<file path="config.mk">
export PLATFORM = asap7
export DESIGN_NAME = uart_prog_loader
export DESIGN_NICKNAME = d
export VERILOG_FILES = /design/src/rtl/uart_prog_loader_pkg.sv /design/src/rtl/uart_prog_loader_byte_rx.sv /design/src/rtl/uart_prog_loader.sv
export SDC_FILE = /design/constraint.sdc
export NUM_CORES = 1
export LEC_CHECK = 0
export ABC_AREA = 1
export BUFFER_PORTS_ARGS = -buffer_cell BUFx2_ASAP7_75t_R
export CAP_MARGIN = 20
export CORE_MARGIN = 2.5
export CORE_UTILIZATION = 40
export CORNER = TC
export CTS_CLUSTER_DIAMETER = 50
export DETAILED_ROUTE_END_ITERATION = 10
export GPL_TIMING_DRIVEN = 0
export SYNTH_ARGS = -nofsm -noshare
export SYNTH_HDL_FRONTEND = slang
export SYNTH_SLANG_ARGS = --single-unit
</file>
<file path="constraint.sdc">
# times in ps, capacitances in fF
create_clock -name clk -period 590 [get_ports clk]
set_input_delay 118 -clock clk [delete_from_list [all_inputs] [get_ports clk]]
set_output_delay 118 -clock clk [all_outputs]
set_load 5 [all_outputs]
</file>
<file path="src/rtl/uart_prog_loader_pkg.sv">
// Constants and state encodings shared by the UART program loader and its RX front end.
package uart_prog_loader_pkg;

  localparam int CPU_WIDTH = 32;

  localparam logic [7:0] LDR_HDR     = 8'hA5;
  localparam logic [7:0] LDR_ACK_OK  = 8'h5A;
  localparam logic [7:0] LDR_ACK_ERR = 8'hEE;

  typedef enum logic [2:0] {
    PK_IDLE  = 3'd0,
    PK_ADDR  = 3'd1,
    PK_DATA  = 3'd2,
    PK_CSUM  = 3'd3,
    PK_WRITE = 3'd4,
    PK_ACK   = 3'd5
  } pkt_state_t;

  typedef enum logic [1:0] {
    RX_IDLE,
    RX_START,
    RX_DATA,
    RX_STOP
  } rx_state_t;

  typedef enum logic {
    TX_IDLE,
    TX_BUSY
  } tx_state_t;

  function automatic int ldr_bit_cyc(input int clk_hz, input int baud);
    return clk_hz / baud;
  endfunction

endpackage

</file>
<file path="src/rtl/uart_prog_loader_byte_rx.sv">
// 8N1 byte receiver: 2-FF sync, start re-check at half bit, centre sampling, single stop sample.
module uart_byte_rx
  import uart_prog_loader_pkg::*;
#(
  parameter int BIT_CYC = 434
) (
  input  logic       clk,
  input  logic       rst_n,
  input  logic       i_rx,
  output logic       o_byte_vld,
  output logic [7:0] o_byte,
  output logic       o_frm_err
);

  localparam int CW = $clog2(BIT_CYC + 1);
  localparam logic [CW-1:0] HALF_END = CW'(BIT_CYC / 2 - 1);
  localparam logic [CW-1:0] FULL_END = CW'(BIT_CYC - 1);

  rx_state_t     r_state;
  rx_state_t     w_state_nxt;
  logic [1:0]    r_sync;
  logic          r_rx_d;
  logic [CW-1:0] r_cnt;
  logic [2:0]    r_bit;
  logic [7:0]    r_sh;
  logic          r_vld;
  logic [7:0]    r_byte;
  logic          r_err;
  logic          w_rx;
  logic          w_fall;
  logic          w_half;
  logic          w_full;

  assign w_rx   = r_sync[1];
  assign w_fall = r_rx_d & ~w_rx;
  assign w_half = (r_cnt == HALF_END);
  assign w_full = (r_cnt == FULL_END);

  always_comb begin
    w_state_nxt = r_state;
    case (r_state)
      RX_IDLE:  if (w_fall) w_state_nxt = RX_START;
      RX_START: if (w_half) w_state_nxt = w_rx ? RX_IDLE : RX_DATA;
      RX_DATA:  if (w_full && r_bit == 3'd7) w_state_nxt = RX_STOP;
      RX_STOP:  if (w_full) w_state_nxt = RX_IDLE;
      default:  w_state_nxt = RX_IDLE;
    endcase
  end

  always_ff @(posedge clk or negedge rst_n) begin
    if (!rst_n) begin
      r_state <= RX_IDLE;
      r_sync  <= 2'b11;
      r_rx_d  <= 1'b1;
      r_cnt   <= '0;
      r_bit   <= '0;
      r_sh    <= '0;
      r_vld   <= 1'b0;
      r_byte  <= '0;
      r_err   <= 1'b0;
    end else begin
      r_sync  <= {r_sync[0], i_rx};
      r_rx_d  <= w_rx;
      r_state <= w_state_nxt;
      r_vld   <= 1'b0;
      r_err   <= 1'b0;
      case (r_state)
        RX_IDLE: begin
          r_cnt <= '0;
          r_bit <= '0;
        end
        RX_START: r_cnt <= w_half ? '0 : r_cnt + 1'b1;
        RX_DATA: begin
          if (w_full) begin
            r_cnt <= '0;
            r_bit <= r_bit + 1'b1;
            r_sh  <= {w_rx, r_sh[7:1]};
          end else begin
            r_cnt <= r_cnt + 1'b1;
          end
        end
        RX_STOP: begin
          if (w_full) begin
            r_cnt <= '0;
            // A low stop bit drops the byte and flags a framing error instead.
            if (w_rx) begin
              r_vld  <= 1'b1;
              r_byte <= r_sh;
            end else begin
              r_err  <= 1'b1;
            end
          end else begin
            r_cnt <= r_cnt + 1'b1;
          end
        end
        default: r_cnt <= '0;
      endcase
    end
  end

  assign o_byte_vld = r_vld;
  assign o_byte     = r_byte;
  assign o_frm_err  = r_err;

endmodule

</file>
<file path="src/rtl/uart_prog_loader.sv">
// UART program-download bus master: receives HDR/ADDR/DATA/CS packets, issues one word write, ACKs on TX.
module uart_prog_loader
  import uart_prog_loader_pkg::*;
#(
  parameter int         CLK_HZ      = 50_000_000,
  parameter int         BAUD        = 115200,
  parameter int         TIMEOUT_CYC = 20 * (CLK_HZ / BAUD),
  parameter logic [7:0] HDR_BYTE    = LDR_HDR,
  parameter logic [7:0] ACK_OK      = LDR_ACK_OK,
  parameter logic [7:0] ACK_ERR     = LDR_ACK_ERR
) (
  input  logic                 clk,
  input  logic                 rst_n,
  input  logic                 debug_en_i,
  input  logic                 rx_pin,
  output logic                 tx_pin,
  output logic                 req_o,
  output logic                 mem_we_o,
  output logic [CPU_WIDTH-1:0] mem_addr_o,
  output logic [CPU_WIDTH-1:0] mem_wdata_o,
  input  logic [CPU_WIDTH-1:0] mem_rdata_i,
  output logic                 halt_o
);

  localparam int BIT_CYC = ldr_bit_cyc(CLK_HZ, BAUD);
  localparam int TCW     = $clog2(BIT_CYC + 1);
  localparam int GW      = $clog2(TIMEOUT_CYC + 2);
  localparam logic [TCW-1:0] BIT_END = TCW'(BIT_CYC - 1);
  localparam logic [GW-1:0]  GAP_MAX = GW'(TIMEOUT_CYC);

  logic       w_bvld;
  logic [7:0] w_byte;
  logic       w_frm_err;
  logic       w_unused_rdata;

  assign w_unused_rdata = ^mem_rdata_i;

  uart_byte_rx #(.BIT_CYC(BIT_CYC)) u_rx (
    .clk        (clk),
    .rst_n      (rst_n),
    .i_rx       (rx_pin),
    .o_byte_vld (w_bvld),
    .o_byte     (w_byte),
    .o_frm_err  (w_frm_err)
  );

  // ---------------- packet FSM ----------------
  pkt_state_t           r_pk;
  pkt_state_t           w_pk_nxt;
  logic [1:0]           r_idx;
  logic [CPU_WIDTH-1:0] r_addr;
  logic [CPU_WIDTH-1:0] r_data;
  logic [7:0]           r_cs;
  logic [GW-1:0]        r_gap;
  logic                 r_ack_ok;
  logic [CPU_WIDTH-1:0] r_mem_addr;
  logic [CPU_WIDTH-1:0] r_mem_wdata;
  logic                 r_halt;
  logic                 w_rx_state;
  logic                 w_tmo;
  logic                 w_go_write;
  logic                 w_ack_req;

  assign w_rx_state = (r_pk == PK_ADDR) || (r_pk == PK_DATA) || (r_pk == PK_CSUM);
  assign w_tmo      = (r_gap > GAP_MAX);

  always_comb begin
    w_pk_nxt = r_pk;
    case (r_pk)
      PK_IDLE: if (w_bvld && w_byte == HDR_BYTE) w_pk_nxt = PK_ADDR;
      PK_ADDR: begin
        if (w_frm_err || w_tmo)          w_pk_nxt = PK_IDLE;
        else if (w_bvld && r_idx == 2'd3) w_pk_nxt = PK_DATA;
      end
      PK_DATA: begin
        if (w_frm_err || w_tmo)          w_pk_nxt = PK_IDLE;
        else if (w_bvld && r_idx == 2'd3) w_pk_nxt = PK_CSUM;
      end
      PK_CSUM: begin
        if (w_frm_err || w_tmo) w_pk_nxt = PK_IDLE;
        else if (w_bvld) begin
          if (w_byte == r_cs && r_addr[1:0] == 2'b00) w_pk_nxt = PK_WRITE;
          else                                          w_pk_nxt = PK_ACK;
        end
      end
      PK_WRITE: w_pk_nxt = PK_ACK;
      PK_ACK:   w_pk_nxt = PK_IDLE;
      default:  w_pk_nxt = PK_IDLE;
    endcase
    // Disabling the loader aborts everything, including a write about to be issued.
    if (!debug_en_i) w_pk_nxt = PK_IDLE;
  end

  assign w_go_write = (r_pk == PK_CSUM) && (w_pk_nxt == PK_WRITE);
  assign w_ack_req  = (r_pk == PK_ACK);

  always_ff @(posedge clk or negedge rst_n) begin
    if (!rst_n) begin
      r_pk        <= PK_IDLE;
      r_idx       <= '0;
      r_addr      <= '0;
      r_data      <= '0;
      r_cs        <= '0;
      r_gap       <= '0;
      r_ack_ok    <= 1'b0;
      r_mem_addr  <= '0;
      r_mem_wdata <= '0;
      r_halt      <= 1'b0;
    end else begin
      r_pk   <= w_pk_nxt;
      r_halt <= debug_en_i;
      if (w_rx_state && !w_bvld) begin
        if (!w_tmo) r_gap <= r_gap + 1'b1;
      end else begin
        r_gap <= '0;
      end
      if (w_bvld) begin
        case (r_pk)
          PK_IDLE: begin
            r_idx <= '0;
            r_cs  <= '0;
          end
          PK_ADDR: begin
            r_addr <= {w_byte, r_addr[CPU_WIDTH-1:8]};
            r_cs   <= r_cs ^ w_byte;
            r_idx  <= r_idx + 1'b1;
          end
          PK_DATA: begin
            r_data <= {w_byte, r_data[CPU_WIDTH-1:8]};
            r_cs   <= r_cs ^ w_byte;
            r_idx  <= r_idx + 1'b1;
          end
          default: ;
        endcase
      end
      if (w_go_write) begin
        r_mem_addr  <= r_addr;
        r_mem_wdata <= r_data;
      end
      if (r_pk == PK_CSUM) r_ack_ok <= w_go_write;
    end
  end

  assign req_o       = (r_pk == PK_WRITE);
  assign mem_we_o    = (r_pk == PK_WRITE);
  assign mem_addr_o  = r_mem_addr;
  assign mem_wdata_o = r_mem_wdata;
  assign halt_o      = r_halt;

  // ---------------- TX shifter ----------------
  tx_state_t      r_tx_st;
  tx_state_t      w_tx_nxt;
  logic           r_tx_pin;
  logic [8:0]     r_tx_sh;
  logic [TCW-1:0] r_tx_cnt;
  logic [3:0]     r_tx_bits;
  logic [7:0]     r_pend;
  logic           r_pend_vld;
  logic [7:0]     w_ack_byte;
  logic [7:0]     w_tx_byte;
  logic           w_tx_done;
  logic           w_tx_load;

  assign w_ack_byte = r_ack_ok ? ACK_OK : ACK_ERR;
  assign w_tx_done  = (r_tx_st == TX_BUSY) && (r_tx_cnt == BIT_END) && (r_tx_bits == 4'd9);
  // A fresh ACK supersedes any pending byte; the byte on the wire is never disturbed.
  assign w_tx_load  = (w_ack_req && (r_tx_st == TX_IDLE || w_tx_done)) || (w_tx_done && r_pend_vld);
  assign w_tx_byte  = w_ack_req ? w_ack_byte : r_pend;

  always_comb begin
    w_tx_nxt = r_tx_st;
    case (r_tx_st)
      TX_IDLE: if (w_tx_load) w_tx_nxt = TX_BUSY;
      TX_BUSY: if (w_tx_done && !w_tx_load) w_tx_nxt = TX_IDLE;
      default: w_tx_nxt = TX_IDLE;
    endcase
  end

  always_ff @(posedge clk or negedge rst_n) begin
    if (!rst_n) begin
      r_tx_st    <= TX_IDLE;
      r_tx_pin   <= 1'b1;
      r_tx_sh    <= '1;
      r_tx_cnt   <= '0;
      r_tx_bits  <= '0;
      r_pend     <= '0;
      r_pend_vld <= 1'b0;
    end else begin
      r_tx_st <= w_tx_nxt;
      if (w_tx_load) begin
        r_tx_sh   <= {1'b1, w_tx_byte};
        r_tx_pin  <= 1'b0;
        r_tx_cnt  <= '0;
        r_tx_bits <= '0;
      end else if (r_tx_st == TX_BUSY) begin
        if (r_tx_cnt == BIT_END) begin
          r_tx_cnt  <= '0;
          r_tx_bits <= r_tx_bits + 1'b1;
          r_tx_pin  <= r_tx_sh[0];
          r_tx_sh   <= {1'b1, r_tx_sh[8:1]};
        end else begin
          r_tx_cnt <= r_tx_cnt + 1'b1;
        end
      end
      if (w_ack_req && r_tx_st == TX_BUSY && !w_tx_done) begin
        r_pend     <= w_ack_byte;
        r_pend_vld <= 1'b1;
      end else if (w_tx_load) begin
        r_pend_vld <= 1'b0;
      end
    end
  end

  assign tx_pin = r_tx_pin;

endmodule
</file>
# Word-level counts from Yosys, hierarchy flattened
# Cells that the tools add are included.
# word_totals
input_bits	36
reg_bits	225
# classes
n_addsub	6
reduce_logical	39
n_bitwise	4
n_mux	50
n_eq_ne	23
order_cmp	1
# op_table
op	count
9-bit two-way mux	8
14-bit two-way mux	2
3-bit two-way mux	9
9-bit one-hot mux with 3 select lines	1
9-bit by 1-bit adder with 9-bit output (second input constant)	2
9-bit equality test (second input constant)	2
8-bit two-way mux	2
8-bit one-hot mux with 2 select lines	1
3-bit one-hot mux with 5 select lines	1
14-bit by 1-bit adder with 14-bit output (second input constant)	1
14-bit greater-than comparator (second input constant)	1
1-bit two-way mux	14
1-bit logical AND	13
3-bit equality test (second input constant)	4
4-bit two-way mux	3
2-bit AND reduction	6
2-bit two-way mux	5
2-bit by 1-bit inequality test with 1-bit output (second input constant)	5
2-bit nonzero test	5
9-bit by 8-bit equality test with 1-bit output (second input constant)	1
8-bit equality test	1
8-bit equality test (second input constant)	1
2-bit one-hot mux with 4 select lines	1
8-bit XOR	1
21 further kinds	33

# Depth between registers and ports, before layout
# Gate-level depths: netlist (run 1).
# logic_depth
depth_word	10
ltp_mapped	12

# Cells and area by module
# A second synthesis (run 1) with hierarchy kept.
# unflattened
cells_unflattened	1168
hier_area_um2	179.261
# by_module_without_submodules
module	cells_per_inst	instances	area_per_inst_um2	seq_area_each_um2
uart_prog_loader	1001	1	153.396	69.751
uart_byte_rx	167	1	25.865	13.268

# Worst setup path before layout (run 1)
# OpenSTA, ideal clock, no wires.
# synth_path
kind	register -> register
startpoint	register r_pk[2]
endpoint	register r_tx_sh[1]
path_stages_with_launch	11
arrival_time_ps	323.0
setup_ps	25.4
path_slack_ps	241.6
cell_sequence	DFFASRHQNx1 > INVx1 > AND3x1 > NOR2x1 > INVx1 > AND2x2 > INVx1 > OAI21x1 > INVx1 > AND2x2 > AOI21x1
# synth_via
elab_chain_len	5
word_cells_on_any_way	8
cone_classes	eq/ne: 1; mux: 2; reduce/logical: 5
# synth_rtl
element	line	rtl
start: declaration	uart_prog_loader.sv:48	pkt_state_t r_pk;
start signal: assignment	uart_prog_loader.sv:110	r_pk <= w_pk_nxt;
3-bit equality test (*)	uart_prog_loader.sv:95	assign w_ack_req = (r_pk == PK_ACK);
1-bit logical AND	uart_prog_loader.sv:167	assign w_tx_load = (w_ack_req && (r_tx_st == TX_IDLE || w_tx_done)) || (w_tx_done && r_pend_vld);
1-bit logical OR	uart_prog_loader.sv:167	
2-bit nonzero test (no source line)	-	
2-bit AND reduction (no source line)	-	
end signal: assignment	uart_prog_loader.sv:191	r_tx_sh <= {1'b1, w_tx_byte};
end signal: assignment	uart_prog_loader.sv:200	r_tx_sh <= {1'b1, r_tx_sh[8:1]};
end: declaration	uart_prog_loader.sv:154	logic [8:0] r_tx_sh;
# Mark *: on every way between the ends. The rest lies on a longest branch, timed or not.
# A chain may end at the register's enable or synchronous reset.

# Worst setup path in the final report (run 1)
# layout_path
startpoint	register r_pk[2]
endpoint	output req_o
# layout_via
elab_chain_len	1
# layout_rtl
element	line	rtl
3-bit equality test	uart_prog_loader.sv:144	assign req_o = (r_pk == PK_WRITE);
end: declaration	uart_prog_loader.sv:17	output logic req_o,
# No other way between the ends.

==> qor.yml, run 1 <==
pwr:
  clkPwrFrac: 0.480
  p_sw_w: 0.0002166
  power_frac_comb: 0.121
  power.internal_w: 0.0004918
  leakage_nw: 134.3
  powerDensity_nw_per_um2: 3728
  p_seq_frac: 0.399
  switching_share: 0.3057
  ir_drop_mv: 1.311
critical_path:
  path_class: "flop to output port"
  r2r_cells: 10
  required_ps: 472
  critPathArrivalTime_ps: 305
  r2r_end: "r_tx_sh[6]$_DFFE_PN1P_"
  reg2reg_from: "r_pk[2]$_DFF_PN0_"
  ff2ff_setup_slack_ps: 190
  cp-start-kind: "flop"
  critPathCaptureType: "output port"
  critPathLaunch: "r_pk[2]$_DFF_PN0_"
  path_max_fanout: 6
  cp-endpoint: "req_o"
global_routing:
  overflow: 0
  busiest_layer: "M2"
  grt_pass1_wl_mm: 4.786
  grt.m3_usage: 0.1151
  grtUsageTotal: 0.05510
  grt_start_max_net_pins: 77
  grt_use_m4: 0.01167
  use_m2: 0.1297
  grt_pass1_vias: 9334
route:
  ant_nets: 0
  drc_errors: 0
  drtIter0Drc: 176
  routed-wl-m3_mm: 1.449
  wl_per_cell_um: 1.798
  drt_wl_total_mm: 2.890
  dr.pass1.iters: 3
  vias: 9918
  routed_via_density: 6.172
  m2_length_mm: 1.201
  m4_wirelength_um: 165
timing:
  rsz0062_at_grt: "false"
  period_minus_slack_ps: 423.3
  tightestPinTransition_ps: 176.0
  slew_violations: 0
  fmax_mhz: 2363
  skew_ps: 7.707
  setup_viol: 0
  setup_ws_ps: 166.7
  period_share: 0.7174
  fin_hold_ws_ps: 12.03
  hold_viol: 0
  setup_tns_ps: 0
  maxSlewHeadroom: 0.4501
clock_network:
  post_cts.repair.setup_buffers: 0
  cts-root-buf: "BUFx4"
  clockBufferDepth: 3
  cts_sinks: 219
  htreeDepth: 1
  clkTransAtPathRegs_ps: 16
  cts_buffers: 27
  cts_resized: 0
  hold_buffers: 0
  clk_latency_ps: 100
  cts_tree: "built"
placed_design:
  placed_cells: 1562
  post-place-ws_ps: 183.4
  port-buffer-count: 71
  place_congestion: 0.5404
  dp_hpwl_mm: 2.122
finish:
  postLayoutCoreUtil: 0.4723
  final_cell_mix: "DFFASRHQNx1, TIEHIx1, INVx1"
  final_cells: 1607
  area_growth_pct: 16.30
  diodes: 0
  drive_gt1_frac: 0.1570
  final_nets: 1479
synthesis:
  synth_cells: 1122
  synth_cell_type_count: 31
  syn-cell-area_um2: 163.4
  syn_avg_cell_area_um2: 0.1457
  ys_ff_latch: 219
  yosysSeqAreaShare: 0.5079
  yosysWarnings: 1
floorplan:
  die_w_um: 25.21
  io_pins: 104
  die_h_um: 25.21
  die-area_um2: 635.7
  core.rowCount: 74
  start_util: 0.4061
  core_area_um2: 402.4
hold_path:
  hold_path_class: "input pin to async pin"
run_status:
  status: "finished, final reports clean"
flow_run:
  drv_cap: 0
## power groups by stage
stage / logic (W) / registers [W] / clock network, W
finish: 0.0000856 / 0.000283 / 0.000340
global route: 0.0000914 / 0.000284 / 0.000362
CTS: 0.0000858 / 0.000283 / 0.000347
detailed placement: 0.0000856 / 0.000289 / 0
global placement: 0.0000820 / 0.000289 / 0
floorplan: 0.0000691 / 0.000287 / 0
## synthesized netlist by cell type
cell	instances	area share
DFFASRHQNx1	219	0.51
INVx1	210	0.056
NOR2x1	128	0.069
NAND2x1	116	0.062
AO21x1	99	0.053
OAI21x1	82	0.059
NAND3x1	66	0.065
AND3x1	33	0.018
BUFx2	33	0.015
AND2x2	26	0.014
AOI21x1	16	0.011
OR3x1	13	0.0070
OA21x2	11	0.0069
XOR2x2	9	0.0088
AO22x1	8	0.0064
BUFx3	7	0.0037
BUFx6f	7	0.0062
OAI22x1	7	0.0062
NOR3x1	6	0.0059
XNOR2x2	5	0.0049
NOR2x2	3	0.0027
OR2x2	3	0.0016
AOI211x1	2	0.0021
BUFx4	2	0.0012
NAND2x2	2	0.0018
OA211x2	2	0.0014
OR4x1	2	0.0012
OR5x1	2	0.0014
AND4x1	1	0.00062
AND5x1	1	0.00071
TIEHIx1	1	0.00027
## state kept, by name, indices dropped and copies added (netlist names), 3 cells and up
register / flops
u_rx.r_bit: 3
mem_addr_o: 32
u_rx.r_cnt: 9
r_data: 32
r_addr: 32
r_gap: 14
r_pk: 3
r_tx_sh: 8
r_tx_bits: 4
r_tx_cnt: 9
u_rx.o_byte: 8
r_cs: 8
mem_wdata_o: 32
u_rx.r_sh: 8
r_pend: 3
## stage by stage
stage / total power (W) / area [µm²]
floorplan: 0.0003560 / 173.0
global placement: 0.0003712 / 182.5
detailed placement: 0.0003746 / 183.9
CTS: 0.0007156 / 190.1
global route: 0.0007372 / 190.1
finish: 0.0007085 / 190.1
## how the worst min path moves through the flow
stage | slack, ps | end | startpoint
detailed placement | 48 | u_rx.r_sync[1]$_DFF_PN1_ | u_rx.r_sync[0]$_DFF_PN1_
finish | 12 | mem_wdata_o[11]$_DFFE_PN0P_ | rst_n
floorplan | 47 | u_rx.r_sync[1]$_DFF_PN1_ | u_rx.r_sync[0]$_DFF_PN1_
CTS | 5 | mem_wdata_o[5]$_DFFE_PN0P_ | rst_n
global placement | 48 | u_rx.r_sync[1]$_DFF_PN1_ | u_rx.r_sync[0]$_DFF_PN1_
global route | 2 | mem_wdata_o[5]$_DFFE_PN0P_ | rst_n
## per-layer routing
| metal | vias up | share of wire |
|---|---|---|
| M7 | - | 0 |
| M6 | 0 | 0 |
| M5 | 0 | 0.026 |
| M2 | 5615 | 0.42 |
| M3 | 309 | 0.50 |
| M1 | 3922 | - |
| M4 | 72 | 0.057 |
## critical path, cell delays in order, from the launching register on
cell         delay (ps)
DFFASRHQNx1          79
INVx1                26
AND3x1               28
BUFx2                24
BUFx2                21
BUFx2                27
## cell families (layout without fill, tap and decap cells)
kind of cell              count (synthesis)  in the layout  share of synthesized area
DFF                                     219            219                     0.5079
and+or+nand+nor                         402            402                     0.2499
other                                     1            219                  0.0002676
xor gates and xnor gates                 14             14                    0.01374
AOI/OAI and AO/OA                       227            227                     0.1460
buffers and inverters                   259            378                    0.08216
## layout make-up
type | instances | area (µm²)
well taps | 148 | 4.316
clock buffers | 44 | 6.153
clock inverters | 1 | 0.07290
flip-flops and latches | 219 | 83.02
multi-input cells | 643 | 66.95
tie cells | 219 | 9.579
repair buffers | 74 | 6.561
plain buffers | 49 | 4.243
inverters | 210 | 9.185
fillers | 2085 | 212.4
Power figures use the tool's default switching activity.
==> inputs of run 2 (changes only) <==
==> constraint.sdc (replaced) <==
# times in ps, capacitances in fF
create_clock -name clk -period 425 [get_ports clk]
set_input_delay 85 -clock clk [delete_from_list [all_inputs] [get_ports clk]]
set_output_delay 85 -clock clk [all_outputs]
set_load 5 [all_outputs]
==> run 2 against run 1 <==
  * Total power grew 39%
  * Clock power grew 39%
  * First-iteration DRC count grew 5.7%
  * Combinational power grew 40%
==> qor.yml, run 2 (synthesis gave the netlist of run 1 again) <==
route:
  dr.pass1.iters: 3  # unchanged
  routed_via_density: 6.181  # was 6.172
  wl_per_cell_um: 1.797  # was 1.798 µm
  drtIter0Drc: 186  # was 176
  drc_errors: 0  # unchanged
  ant_nets: 0  # unchanged
  drt_wl_total_mm: 2.896  # was 2.890 mm
  vias: 9964  # was 9918
timing:
  period_minus_slack_ps: 399.9
  skew_ps: 7.465  # was 7.707 ps
  rsz0062_at_grt: "false"  # unchanged
  maxSlewHeadroom: 0.4430  # was 0.4501
  period_share: 0.9409
  fin_hold_ws_ps: 9.274  # was 12.03 ps
  setup_viol: 0  # unchanged
  hold_viol: 0  # unchanged
  tightestPinTransition_ps: 178.2  # was 176.0 ps
  slew_violations: 0  # unchanged
  fmax_mhz: 2501
  setup_ws_ps: 25.13  # was 166.7 ps
placed_design:
  placed_area_um2: 183.9  # unchanged
  port-buffer-count: 71  # unchanged
  dp_hpwl_mm: 2.122  # unchanged
  place_congestion: 0.5404  # unchanged
  post-place-ws_ps: 18.38  # was 183.4 ps
clock_network:
  htreeDepth: 1  # unchanged
  clk_latency_ps: 100  # about the same
  clkTransAtPathRegs_ps: 16  # about the same
  cts_resized: 0  # unchanged
  cts_sinks: 219  # unchanged
  clockBufferDepth: 3  # unchanged
  cts_buffers: 27  # unchanged
  cts_tree: "built"  # unchanged
  cts-root-buf: "BUFx4"  # unchanged
floorplan:
  die_w_um: 25.21  # unchanged
  core.rowCount: 74  # unchanged
  die_h_um: 25.21  # unchanged
  io_pins: 104  # unchanged
  die-area_um2: 635.7  # unchanged
  start_util: 0.4061  # unchanged
  core_area_um2: 402.4  # unchanged
finish:
  drive_gt1_frac: 0.1598  # was 0.1570
  diodes: 0  # unchanged
  final_nets: 1484  # was 1479
  seqCellArea_um2: 83.02  # unchanged
  final_cell_mix: "DFFASRHQNx1, TIEHIx1, INVx1"  # unchanged
  multiInputGateArea_um2: 66.95  # unchanged
  fillers: 2083  # was 2085
  area_growth_pct: 16.52  # was 16.30%
  finish.instance_area_um2: 190.4  # was 190.1 µm²
  postLayoutCoreUtil: 0.4732  # was 0.4723
global_routing:
  grtUsageTotal: 0.05516  # was 0.05510
  grt_pass1_wl_mm: 4.794  # was 4.786 mm
  overflow: 0  # unchanged
  grt_start_max_net_pins: 77  # unchanged
  grt_pass1_vias: 9348  # was 9334
critical_path:
  path_max_fanout: 10  # was 6
  critPathCaptureType: "flop"  # was output port
  required_ps: 500  # was 472 ps
  cp-start-kind: "flop"  # unchanged
  path_class: "flop to flop"  # was flop to output port
  critPathArrivalTime_ps: 475  # was 305 ps
hold_path:
  hold_path_class: "input pin to flop"  # was input pin to async pin
pwr:
  power_w: 0.0009845  # was 0.0007085 W
  ir_drop_mv: 1.821  # was 1.311 mV
  powerDensity_nw_per_um2: 5169  # was 3728 nW/µm²
  leakage_nw: 134.7  # was 134.3 nW
run_status:
  status: "finished, final reports clean"  # unchanged
flow_run:
  drv_cap: 0  # unchanged
-- run 2: cell types whose count changed in the layout (fill, tap and decap cells not counted) --
cell | previous run | this run
BUFx2 | 116 | 121
-- run 2: power breakdown --
part / internal (W) / leakage, nW / switching (W) / total [W]
Clock: 0.000264 / 8.01 / 0.000208 / 0.000472
Sequential: 0.000373 / 31.5 / 0.0000193 / 0.000393
Combinational: 0.0000458 / 95.2 / 0.0000738 / 0.000120
Total: 0.000683 / 135 / 0.000301 / 0.000984
-- run 2: area by class of cell --
cell class	instances	share of cell area
clock buffer	44	0.03231
clock inverter	1	0.0003828
buffer	49	0.02228
sequential	219	0.4359
timing repair buffer	79	0.03637
inverter	210	0.04823
tie	219	0.05030
multi-input combinational	643	0.3516
tap	148	0.02266
-- run 2: critical path: stages (launching register included) --
cell and delay [ps]:
DFFASRHQNx1 79, INVx1 26, AND3x1 50, NOR2x1 29, INVx1 25, AND2x2 27
INVx1 11, OAI21x1 25, INVx1 51, AND2x2 36, AOI21x1 12
-- run 2: worst paths after layout --
check	startpoint	end	slack, ps	depth (start not counted)
max	r_pk[2]$_DFF_PN0_	r_tx_sh[6]$_DFFE_PN1P_	25	10
min	debug_en_i	halt_o$_DFF_PN0_	9	2
min in group asynchronous	rst_n	mem_wdata_o[8]$_DFFE_PN0P_	20	3
min reg2reg	u_rx.r_sync[0]$_DFF_PN1_	u_rx.r_sync[1]$_DFF_PN1_	47	1
max in group asynchronous	rst_n	u_rx.r_sync[0]$_DFF_PN1_	238	4
max reg2reg	r_pk[2]$_DFF_PN0_	r_tx_sh[6]$_DFFE_PN1P_	25	10
-- run 2: timing repair --
item                      4_1_cts  5_1_grt
hold buffers                    5        0
setup buffers                   0        0
hold endpoints to repair       16        0
-- run 2: through the flow --
| step | setup TNS (ps) | instances |
|---|---|---|
| 2_1_floorplan | 0 | 1340 |
| 3_3_place_gp | -16447 | 1559 |
| 3_5_place_dp | 0 | 1562 |
| 4_1_cts | 0 | 1612 |
| 5_1_grt | 0 | 1612 |
| 6_report | 0 | 1612 |
-- run 2: per-layer routing --
metal	global-route usage	routed length, µm
M7	0	0
M6	0	0
M5	0.01038	74
M4	0.01095	155
M3	0.1152	1454
M2	0.1306	1212
==> inputs of run 3 (changes only) <==
--- a/config.mk
+++ b/config.mk
@@ -8,6 +8,7 @@
 export ABC_AREA = 1
 export BUFFER_PORTS_ARGS = -buffer_cell BUFx2_ASAP7_75t_R
 export CAP_MARGIN = 20
+export CORE_ASPECT_RATIO = 1.1
 export CORE_MARGIN = 2.5
 export CORE_UTILIZATION = 40
 export CORNER = TC
==> run 3 against run 2 <==
  * Setup slack got worse by 3.5 ps
  * Non-clock buffer count decreased by 1
  * Sequential share of layout area decreased by 0.19 points
  * Total power increased by 4.4%
  * Worst hold slack got worse by 1.3 ps
  * Via count decreased by 0.22%
  * Flip-flop and latch count unchanged
  * Largest cell class unchanged
==> qor.yml, run 3 (synthesis gave the netlist of run 1 again) <==
route:
  drc_errors: 0  # unchanged
  top_layer: "M5"  # unchanged
  wl_per_cell_um: 1.789  # was 1.797 µm
  m4_wirelength_um: 182  # was 155 µm
  vias: 9942  # was 9964
  m2_length_mm: 1.180  # was 1.212 mm
  dr.pass1.iters: 3  # unchanged
  routed_via_density: 6.145  # was 6.181
  ant_nets: 0  # unchanged
  drtIter0Drc: 177  # was 186
  routed-wl-m3_mm: 1.462  # was 1.454 mm
  drt_wl_total_mm: 2.895  # was 2.896 mm
timing:
  setup_ws_ps: 21.62  # was 25.13 ps
  setup_viol: 0  # unchanged
  fmax_mhz: 2479  # was 2501 MHz
  period_minus_slack_ps: 403.4  # was 399.9 ps
  slew_violations: 0  # unchanged
  rsz0062_at_grt: "false"  # unchanged
  tightestPinTransition_ps: 208.0  # was 178.2 ps
  period_share: 0.9491  # was 0.9409
  maxSlewHeadroom: 0.3500  # was 0.4430
  skew_ps: 7.257  # was 7.465 ps
  hold_viol: 0  # unchanged
finish:
  multiInputGateArea_um2: 66.95  # unchanged
  area_growth_pct: 17.02  # was 16.52%
  final_cell_mix: "DFFASRHQNx1, TIEHIx1, INVx1"  # unchanged
  seqCellArea_um2: 83.02  # unchanged
  fillers: 2113  # was 2083
  drive_gt1_frac: 0.1598  # unchanged
  diodes: 0  # unchanged
  postLayoutCoreUtil: 0.4786  # was 0.4732
  final_nets: 1483  # was 1484
critical_path:
  path_cells: "INVx1 > AND3x1 > NOR2x1 > INVx1 > AND2x2 > INVx1 > OAI21x1 > INVx1 > AND2x2 > AOI21x1"  # unchanged
  cp_slowest_stage_delay_ps: 78  # was 79 ps
  slowest_stage: "DFFASRHQNx1"  # unchanged
  cp_num_buf_inv: 4  # unchanged
  critPathCaptureType: "flop"  # unchanged
  cp_common_cell: "INVx1"  # unchanged
  critPathArrivalTime_ps: 480  # was 475 ps
  cp-start-kind: "flop"  # unchanged
  path_class: "flop to flop"  # unchanged
  required_ps: 502  # was 500 ps
  path_max_fanout: 10  # unchanged
  critical_path.top_delay_family: "simple AND/OR/NAND/NOR gates"  # unchanged
  cp.depth: 10  # unchanged
  r2r_cells: 10  # unchanged
flow_run:
  drv_cap: 0  # unchanged
clock_network:
  htreeDepth: 1  # unchanged
  cts-root-buf: "BUFx4"  # unchanged
  clkTransAtPathRegs_ps: 15  # was 16 ps
  clockBufferDepth: 3  # unchanged
  clk_latency_ps: 100  # about the same
  cts_sinks: 219  # unchanged
  post_cts.repair.setup_buffers: 0  # unchanged
  cts_buffers: 27  # unchanged
  cts_tree: "built"  # unchanged
pwr:
  powerDensity_nw_per_um2: 5374  # was 5169 nW/µm²
  ir_drop_mv: 1.813  # was 1.821 mV
  leakage_nw: 135.8  # was 134.7 nW
floorplan:
  start_util: 0.4089  # was 0.4061
  die-area_um2: 636.0  # was 635.7 µm²
  core.rowCount: 77  # was 74
  die_h_um: 26.20  # was 25.21 µm
  core_area_um2: 399.7  # was 402.4 µm²
  die_w_um: 24.27  # was 25.21 µm
  io_pins: 104  # unchanged
hold_path:
  hold_path_class: "input pin to flop"  # unchanged
  whs_path_depth: 2  # unchanged
placed_design:
  port-buffer-count: 71  # unchanged
  place_congestion: 0.5452  # was 0.5404
  dp_hpwl_mm: 2.105  # was 2.122 mm
  post-place-ws_ps: 20.57  # was 18.38 ps
global_routing:
  overflow: 0  # unchanged
  grtUsageTotal: 0.05504  # was 0.05516
  grt_pass1_wl_mm: 4.701  # was 4.794 mm
  grt_pass1_vias: 9207  # was 9348
  grt_start_max_net_pins: 78  # was 77
run_status:
  status: "finished, final reports clean"  # unchanged
## run 3: cell types whose count changed in the layout (fill, tap and decap cells not counted)
cell and change:
BUFx2 -6, BUFx10 +1, BUFx8 +5
## run 3: path summary, 6_finish.rpt
check | startpoint | slack [ps] | endpoint
hold / removal | debug_en_i | 8 | halt_o$_DFF_PN0_
min in group asynchronous | rst_n | 14 | mem_wdata_o[6]$_DFFE_PN0P_
setup / recovery | r_pk[2]$_DFF_PN0_ | 22 | r_tx_sh[1]$_DFFE_PN1P_
hold reg to reg | u_rx.r_sync[0]$_DFF_PN1_ | 47 | u_rx.r_sync[1]$_DFF_PN1_
setup reg to reg | r_pk[2]$_DFF_PN0_ | 22 | r_tx_sh[1]$_DFFE_PN1P_
max in group asynchronous | rst_n | 209 | u_rx.r_sync[1]$_DFF_PN1_
## run 3: worst reg2reg max path, stage by stage (launching register included)
cell	delay [ps]
DFFASRHQNx1	78
INVx1	26
AND3x1	51
NOR2x1	32
INVx1	27
AND2x2	28
INVx1	12
OAI21x1	25
INVx1	52
AND2x2	36
AOI21x1	13
## run 3: through the flow
step	TNS (ps)	cell area (µm²)	cells	hold WS (ps)	power (W)
CTS	0	191.3	1618	4.191	0.001038
global route	0	191.3	1618	0.8286	0.001069
global placement	-16327	182.6	1565	47.55	0.0005154
floorplan	0	173.0	1340	46.63	0.0004942
finish	0	191.3	1618	7.995	0.001028
detailed placement	0	184.0	1568	47.45	0.0005207
## run 3: cell type report
class | instances | share of cell area
Multi-Input combinational cell | 643 | 0.3501
Timing Repair Buffer | 78 | 0.03583
Clock buffer | 45 | 0.03590
Tie cell | 219 | 0.05008
Clock inverter | 1 | 0.0003812
Sequential cell | 219 | 0.4341
Buffer | 49 | 0.02218
Tap cell | 154 | 0.02348
Inverter | 210 | 0.04803
## run 3: layer usage
layer / global-route usage / vias to the layer above
M7: 0 / -
M6: 0 / 0
M5: 0.01149 / 0
M4: 0.01207 / 82
M3: 0.1148 / 318
M2: 0.1288 / 5611
M1: - / 3931
## run 3: power breakdown
part	switching [W]	internal (W)	total, W
Sequential	0.0000193	0.000373	0.000393
Combinational	0.0000744	0.0000457	0.000120
Clock	0.000214	0.000301	0.000515
Total	0.000307	0.000720	0.00103
## run 3: repair_timing
action | CTS | global route
resized for setup | 0 | 0
setup endpoints to repair | 0 | 0
hold buffers | 4 | 0
hold endpoints to repair | 21 | 0
